**config.mk**
```make
export PLATFORM = asap7
export DESIGN_NAME = systolic_feeder
export DESIGN_NICKNAME = d
export VERILOG_FILES = /design/src/rtl/systolic_feeder.sv
export SDC_FILE = /design/constraint.sdc
export NUM_CORES = 1
export LEC_CHECK = 0
export ABC_CLOCK_PERIOD_IN_PS = 200
export BUFFER_PORTS_ARGS = -buffer_cell BUFx2_ASAP7_75t_R
export CAP_MARGIN = 20
export CORE_MARGIN = 0.75
export CORE_UTILIZATION = 53
export CORNER = BC
export CTS_BUF_LIST = BUFx4_ASAP7_75t_R BUFx8_ASAP7_75t_R
export CTS_CLUSTER_DIAMETER = 40
export DETAILED_ROUTE_END_ITERATION = 8
export GPL_TIMING_DRIVEN = 0
export PLACE_DENSITY = 0.8
export SYNTH_ARGS = -nofsm -noshare
export SYNTH_HDL_FRONTEND = slang
export SYNTH_SLANG_ARGS = --single-unit
```
**constraint.sdc**
```tcl
# times in ps, capacitances in fF
create_clock -name clk_i -period 200 [get_ports clk_i]
set_input_delay 30 -clock clk_i [delete_from_list [all_inputs] [get_ports clk_i]]
set_output_delay 30 -clock clk_i [all_outputs]
set_load 0.5 [all_outputs]
```
**src/rtl/systolic_feeder.sv**
```systemverilog
// systolic_feeder: operand sequencer for an N x N systolic MAC array.
// Takes one k-slice per handshake (column k of A, row k of B) and drives the
// array's west/north edges with a diagonal skew (lane i delayed i steps).
// Sequence per job: clear accumulators, feed K slices (frozen on stalls),
// drain with 2N-1 zero steps, then pulse done_o.
// Optional build macro: FEEDER_STALL_CNT_EN adds stall_cnt_o, a saturating
// count of FEED cycles without valid_i for the current/last job.
module systolic_feeder #(
  parameter int N        = 4,
  parameter int NUM_BITS = 16,
  parameter int K_MAX    = 256,
  localparam int KW      = $clog2(K_MAX + 1)
) (
  input  logic                  clk_i,
  input  logic                  rst_i,
  input  logic                  start_i,
  input  logic [KW-1:0]         k_len_i,
  input  logic                  valid_i,
  output logic                  ready_o,
  input  logic [N*NUM_BITS-1:0] a_i,
  input  logic [N*NUM_BITS-1:0] b_i,
  output logic [N*NUM_BITS-1:0] west_o,
  output logic [N*NUM_BITS-1:0] north_o,
  output logic                  pe_en_o,
  output logic                  clear_o,
  output logic                  busy_o,
  output logic                  done_o
`ifdef FEEDER_STALL_CNT_EN
  ,
  output logic [31:0]           stall_cnt_o
`endif
);

  localparam logic [2:0] S_IDLE  = 3'd0;
  localparam logic [2:0] S_CLEAR = 3'd1;
  localparam logic [2:0] S_FEED  = 3'd2;
  localparam logic [2:0] S_DRAIN = 3'd3;
  localparam logic [2:0] S_DONE  = 3'd4;

  localparam logic [KW-1:0] K_MAX_W    = KW'(K_MAX);
  localparam logic [KW-1:0] DRAIN_LAST = KW'(2 * N - 2);

  logic [2:0]    state;
  logic [KW-1:0] k_len_q;
  logic [KW-1:0] k_cnt;
  logic [KW-1:0] drain_cnt;
  logic          start_ok;
  logic          feeding;
  logic          accept;
  logic          last_slice;

  // Status decodes; only pe_en_o depends combinationally on an input.
  always_comb begin
    ready_o    = 1'b0;
    pe_en_o    = 1'b0;
    clear_o    = 1'b0;
    busy_o     = 1'b0;
    done_o     = 1'b0;
    feeding    = 1'b0;
    accept     = 1'b0;
    start_ok   = (k_len_i != '0) && (k_len_i <= K_MAX_W);
    last_slice = (k_cnt == (k_len_q - KW'(1)));
    busy_o     = (state != S_IDLE);
    case (state)
      S_CLEAR: clear_o = 1'b1;
      S_FEED: begin
        ready_o = 1'b1;
        feeding = 1'b1;
        accept  = valid_i;
        pe_en_o = valid_i;
      end
      S_DRAIN: pe_en_o = 1'b1;
      S_DONE:  done_o  = 1'b1;
      default: ;
    endcase
  end

  // Job sequencing: state, latched K, slice and drain counters.
  always_ff @(posedge clk_i) begin
    if (rst_i) begin
      state     <= S_IDLE;
      k_len_q   <= '0;
      k_cnt     <= '0;
      drain_cnt <= '0;
    end else begin
      case (state)
        S_IDLE: begin
          if (start_i && start_ok) begin
            k_len_q <= k_len_i;
            state   <= S_CLEAR;
          end
        end
        S_CLEAR: begin
          k_cnt <= '0;
          state <= S_FEED;
        end
        S_FEED: begin
          if (accept) begin
            k_cnt <= k_cnt + KW'(1);
            if (last_slice) begin
              drain_cnt <= '0;
              state     <= S_DRAIN;
            end
          end
        end
        S_DRAIN: begin
          drain_cnt <= drain_cnt + KW'(1);
          if (drain_cnt == DRAIN_LAST) begin
            state <= S_DONE;
          end
        end
        S_DONE:  state <= S_IDLE;
        default: state <= S_IDLE;
      endcase
    end
  end

  for (genvar i = 0; i < N; i++) begin : g_lane
    localparam int D = i + 1;

    logic [NUM_BITS-1:0]   w_in;
    logic [NUM_BITS-1:0]   n_in;
    logic [D*NUM_BITS-1:0] w_sr;
    logic [D*NUM_BITS-1:0] n_sr;

    // Drain phase injects zeros so the last slices flush through the array.
    assign w_in = feeding ? a_i[i*NUM_BITS +: NUM_BITS] : '0;
    assign n_in = feeding ? b_i[i*NUM_BITS +: NUM_BITS] : '0;

    // Lane skew line of depth i+1: newest stage in the LSBs, shifted on step.
    always_ff @(posedge clk_i) begin
      if (rst_i || clear_o) begin
        w_sr <= '0;
        n_sr <= '0;
      end else if (pe_en_o) begin
        w_sr <= (w_sr << NUM_BITS) | (D*NUM_BITS)'(w_in);
        n_sr <= (n_sr << NUM_BITS) | (D*NUM_BITS)'(n_in);
      end
    end

    assign west_o[i*NUM_BITS +: NUM_BITS]  = w_sr[D*NUM_BITS-1 -: NUM_BITS];
    assign north_o[i*NUM_BITS +: NUM_BITS] = n_sr[D*NUM_BITS-1 -: NUM_BITS];
  end

`ifdef FEEDER_STALL_CNT_EN
  logic [31:0] stall_cnt;

  // Saturating stall counter, restarted by each job's CLEAR cycle.
  always_ff @(posedge clk_i) begin
    if (rst_i || (state == S_CLEAR)) begin
      stall_cnt <= '0;
    end else if (feeding && !valid_i && (stall_cnt != '1)) begin
      stall_cnt <= stall_cnt + 32'd1;
    end
  end

  assign stall_cnt_o = stall_cnt;
`endif

endmodule
```
======== Word-level counts from Yosys, hierarchy flattened ========
Index checks and enable logic that the tools add are counted.
operators by class
  $add $sub $neg .......................... 3
  multipliers ............................. 0
  divide/modulo/power cells ............... 0
  $lt $le $gt $ge ......................... 1
  eq/ne operators ......................... 10
  shifts and indexed selects .............. 0
  multiplexer cells ....................... 23
  bitwise logic cells ..................... 6
  reductions and logical operators ........ 12
operators with widths
  kind                 number
  $mux 16              8
  $or 64x16->64        2
  $or 48x16->48        2
  $or 32x16->32        2
  $pmux 9 s2           2
  $mux 9               3
  $add 9x1->9 const B  2
  $mux 3               4
  $pmux 3 s4           1
  $eq 9x3->1 const B   1
  $eq 9x9->1           1
  $le 9x9->1 const B   1
  $reduce_bool 9->1    1
  $sub 9x1->9 const B  1
  $ne 2x2->1 const B   4
  $eq 3x2->1 const B   2
  $mux 1               4
  $reduce_and 2->1     2
  $reduce_and 4->1     1
  $reduce_bool 2->1    2
  $eq 3x1->1 const B   1
  $eq 3x3->1 const B   1
  $logic_not 3->1      1
  $reduce_and 3->1     1
  other kinds (4)      5
word-level totals
  bits in registers ....................... 350
  latch bits .............................. 0
  memory bits (writable) .................. 0
  bits in read-only memories .............. 0
  input bits .............................. 141
  output and inout port bits .............. 133
  word-level logic and storage cells ...... 67
  memories ................................ 0

======== Depth between registers and ports, before layout ========
  depth after elaboration ................. 5
  mapped depth ............................ 9
  gate-level depth less buffers ........... 7

======== Worst setup path after synthesis ========
No wires, ideal clock.
  path kind ............................... flip-flop to flip-flop
  start ................................... reg k_len_q[1]
  end ..................................... reg drain_cnt[0]
  library setup time ...................... 15.4 ps
  arrival ................................. 210.3 ps
  data required time ...................... 184.6 ps
  path slack .............................. -25.7 ps
  stages on the path, launching flop included .. 10
  buffers on the path ..................... 2
  period minus slack after synthesis ...... 225.7 ps
  cells stage by stage .................... DFFHQNx1 > AND4x1 > BUFx6f > XOR2x1 > AO32x1 > OA221x2 > OA211x2 > BUFx6f > OA21x2 > NOR2x1
on the way
  cells in the longest elaborated chain, start to end .. 4
ends and longest elaborated chain
  item                               RTL line  text
  start: declaration                 44        logic [KW-1:0] k_len_q;
  start signal: assignment           89        k_len_q <= k_len_i;
  $sub 9x1->9                        62        last_slice = (k_cnt == (k_len_q - KW'(1)));
  $eq 9x9->1                         62
  $ne 2x2->1 (no source line)        --
  $reduce_and 3->1 (no source line)  --
  end signal: assignment             107       drain_cnt <= drain_cnt + KW'(1);
  end: declaration                   46        logic [KW-1:0] drain_cnt;
No other way between the ends.
A chain may end at the register's enable or synchronous reset.

======== Worst setup path in the final report ========
  start ................................... reg state[1]
  end ..................................... out pe_en_o
on the way
  cells in the longest elaborated chain, start to end .. 2
  elaborated cells between the ends (all ways) .. 3
  classes of those cells .................. eq/ne (2); mux (1)
ends and longest elaborated chain
  item                      RTL line  text
  start: declaration        43        logic [2:0] state;
  start signal: assignment  81        state <= S_IDLE;
  start signal: assignment  90        state <= S_CLEAR;
  start signal: assignment  95        state <= S_FEED;
  $eq 3x2->1                64        case (state)
  $pmux 1 s2 (*)            64
  end: declaration          24        output logic pe_en_o,
Every way passes the cells marked *; elsewhere a longest branch is shown, timed or not.

==> results.json <==
{
  "grt_pass1_vias": 15550,
  "layout_min_cycle_time_ps": 237.5,
  "grt_start_max_net_pins": 13,
  "final.period_utilization": 1.187,
  "clk_pin_slew_ps": 13,
  "synth_top_cell_by_area": "DFFHQNx1",
  "reg2reg_depth": 10,
  "grt_pass1_wl_um": 7706,
  "critPathMaxFanout": 2,
  "place_congestion": 0.5700,
  "multi_input_area_sq_um": 86.08,
  "synth_warnings": 1,
  "antennaDiodeCount": 0,
  "synth_cell_types": 33,
  "finalSetupViolCount": 246,
  "ant_nets": 0,
  "worst_pin_slew_ps": 52.96,
  "area_growth_pct": 33.09,
  "fp.coreArea_sq_um": 401.4,
  "clock.fmax_mhz": 4211,
  "dp_cells": 2065,
  "cap_violations": 0,
  "vias": 16750,
  "rr_startpoint": "state[1]$_SDFFE_PP0P_",
  "r2r_end": "g_lane[0].n_sr[10]$_SDFFE_PP0P_",
  "cts_made_buffers": 40,
  "cts_tree": "done",
  "hold_path_class": "input port to flop",
  "drive_gt1_frac": 0.5938,
  "io_buffers": 272,
  "viasPerCell": 6.744,
  "stdcell_count": 2484,
  "finalClockSkew_ps": 5.746,
  "cp_data_required_time_ps": 170,
  "ys.flop_type": "DFFHQNx1",
  "p_leak_nw": 202.7,
  "syn-cell-area_sq_um": 214.4,
  "grt-ovfl-total": 0,
  "hold_viol": 0,
  "drc": 0,
  "ys_top_cells_by_area": "DFFHQNx1 48%, OA211x2 11%, NAND2x1 8.7%",
  "max-clock-path-buffers": 3,
  "reg2reg_setup_slack_ps": -31,
  "yosysSeqAreaShare": 0.4760,
  "die_height_um": 21.61,
  "synthArstFlopShare": 0,
  "p_per_area_nw_per_um2": 34630,
  "num_rows": 74,
  "crit_end": "pe_en_o",
  "finalMaxSlewViolations": 0,
  "cts.sinks": 350,
  "synthCells": 1645,
  "setup_ws_ps": -37.47,
  "hpwl_um": 3215,
  "pin_count": 274,
  "critPathKind": "flop to output pin",
  "wire_per_inst_um": 2.083,
  "h-tree-depth": 2,
  "start_kind": "flop",
  "postSynthAreaPerCell_sq_um": 0.1304,
  "violations": "negative setup slack",
  "root_buffer": "BUFx4",
  "syn_nets": 1786,
  "synth_top_area_frac": 0.4760,
  "setup_tns_ps": -4206,
  "crit_start": "state[1]$_SDFFE_PP0P_",
  "rsz0062_at_grt": "yes",
  "worstPathArrival_ps": 207,
  "grt.total_usage": 0.1282,
  "first_pass_iters": 4,
  "die_area_sq_um": 467.2,
  "start_util": 0.5343,
  "totalWireLength_um": 5175,
  "die_w_um": 21.61,
  "relSlewSlack": 0.8345,
  "critPathCaptureType": "output pin",
  "status": "finished, violations left",
  "fillCellCount": 1701,
  "ir_drop_v": 0.01185,
  "layout.area.seq_sq_um": 102.1,
  "synth-seq-cells": 350,
  "drtIter0Drc": 345,
  "clk_latency_ps": 74,
  "nets": 2445
}
## state kept, by name, indices dropped and copies added, names as in the netlist
signal	count
g_lane.n_sr	160
k_len_q	9
g_lane.w_sr	160
drain_cnt	9
state	3
k_cnt	9
## critical path, cell delays in order (launching register included)
cell	delay, ps
DFFHQNx1	43
INVx2	10
AND2x4	15
OAI21x1	12
INVx2	12
BUFx6f	15
BUFx12f	12
BUFx6f	10
## layout by cell type (no fill, tap or decap), types with 6 or more instances in the layout
cell and instances:
OR3x1 12, INVx1 275, AND3x1 10, INVx2 7, AND2x2 131, NOR2x1 8, AO21x1 16, BUFx3 58
BUFx4 19, OA211x2 203, AO22x2 104, BUFx6f 38, AO22x1 24, BUFx12f 24, AOI21x1 19, XOR2x2 6
DFFHQNx1 347, BUFx2 702, NAND2x1 212, BUFx8 51, OAI21x1 6, OR4x1 8, BUFx4f 10
## report_power, final
| group | leakage (nW) | internal (mW) | switching (mW) |
|---|---|---|---|
| clock | 9.34 | 1.36 | 0.942 |
| sequential | 57.7 | 3.57 | 0.254 |
| combinational | 136 | 2.04 | 1.72 |
| total | 203 | 6.97 | 2.91 |
## per-stage QoR
| stage | setup slack, ps | total power, mW | hold WS [ps] | area [sq um] | util |
|---|---|---|---|---|---|
| final | -37.47 | 9.882 | 2.819 | 285.4 | 0.7110 |
| after global routing | -44.93 | 10.14 | 0.01186 | 285.4 | 0.7110 |
| after CTS | -34.44 | 9.555 | 0.3265 | 278.9 | 0.6949 |
| after detailed placement | -36.38 | 6.895 | 50.39 | 239.4 | 0.5965 |
| after global placement | -34.37 | 6.863 | 50.47 | 239.4 | 0.5965 |
| after floorplan | -24.02 | 6.263 | 41.08 | 215.3 | - |
## metal layers
layer / track usage / wire [um]
M7: 0 / 0
M6: 0 / 0
M5: 0.03114 / 198
M4: 0.03784 / 531
M3: 0.2777 / 2626
M2: 0.2746 / 1819
## worst min-delay path by stage
stage	slack, ps	from	cells after the start	endpoint
after floorplan	41	k_len_i[0]	1	k_len_q[0]$_SDFFE_PP0P_
after global placement	50	g_lane[3].w_sr[13]$_SDFFE_PP0P_	2	g_lane[3].w_sr[29]$_SDFFE_PP0P_
after detailed placement	50	drain_cnt[8]$_SDFFE_PP0P_	2	drain_cnt[8]$_SDFFE_PP0P_
after CTS	0.3	k_len_i[8]	4	k_len_q[8]$_SDFFE_PP0P_
after global routing	0.01	a_i[28]	5	g_lane[1].w_sr[12]$_SDFFE_PP0P_
final	3	k_len_i[0]	4	k_len_q[0]$_SDFFE_PP0P_
## logic make-up after synthesis
kind of cell,count (synthesis),synth area share
XOR/XNOR,13,0.009927
AND/OR/NAND/NOR,403,0.1671
flip-flops,350,0.4760
AO/OA/AOI/OAI,382,0.2153
buffers and inverters,497,0.1317
## area by class of cell
cell class | instances | share of cell area
clock buffers | 69 | 0.03770
repair buffers | 621 | 0.1728
plain buffers | 212 | 0.07020
well taps | 148 | 0.01512
flip-flops and latches | 350 | 0.3578
clock inverters | 5 | 0.001175
multi-input cells | 798 | 0.3016
inverters | 281 | 0.04353
## synthesized netlist by cell type, types with 6 or more instances
master,count
BUFx2,212
DFFHQNx1,350
OR3x1,13
XOR2x2,6
AOI21x1,19
NOR2x1,9
OR4x1,8
OAI21x1,6
AND3x1,12
INVx1,281
OA211x2,203
AND2x2,134
AO22x1,128
AO21x1,16
NAND2x1,213
## timing repair
item / 4_1_cts / 5_1_grt
hold buffers: 284 / 8
setup endpoints to repair: 344 / 344
gates resized for setup: 165 / 147
hold endpoints to repair: 151 / 8
pin swaps: 11 / 8
cloned: 10 / 5
setup buffers: 25 / 20
No activity file was read; power rests on OpenSTA's default activity.
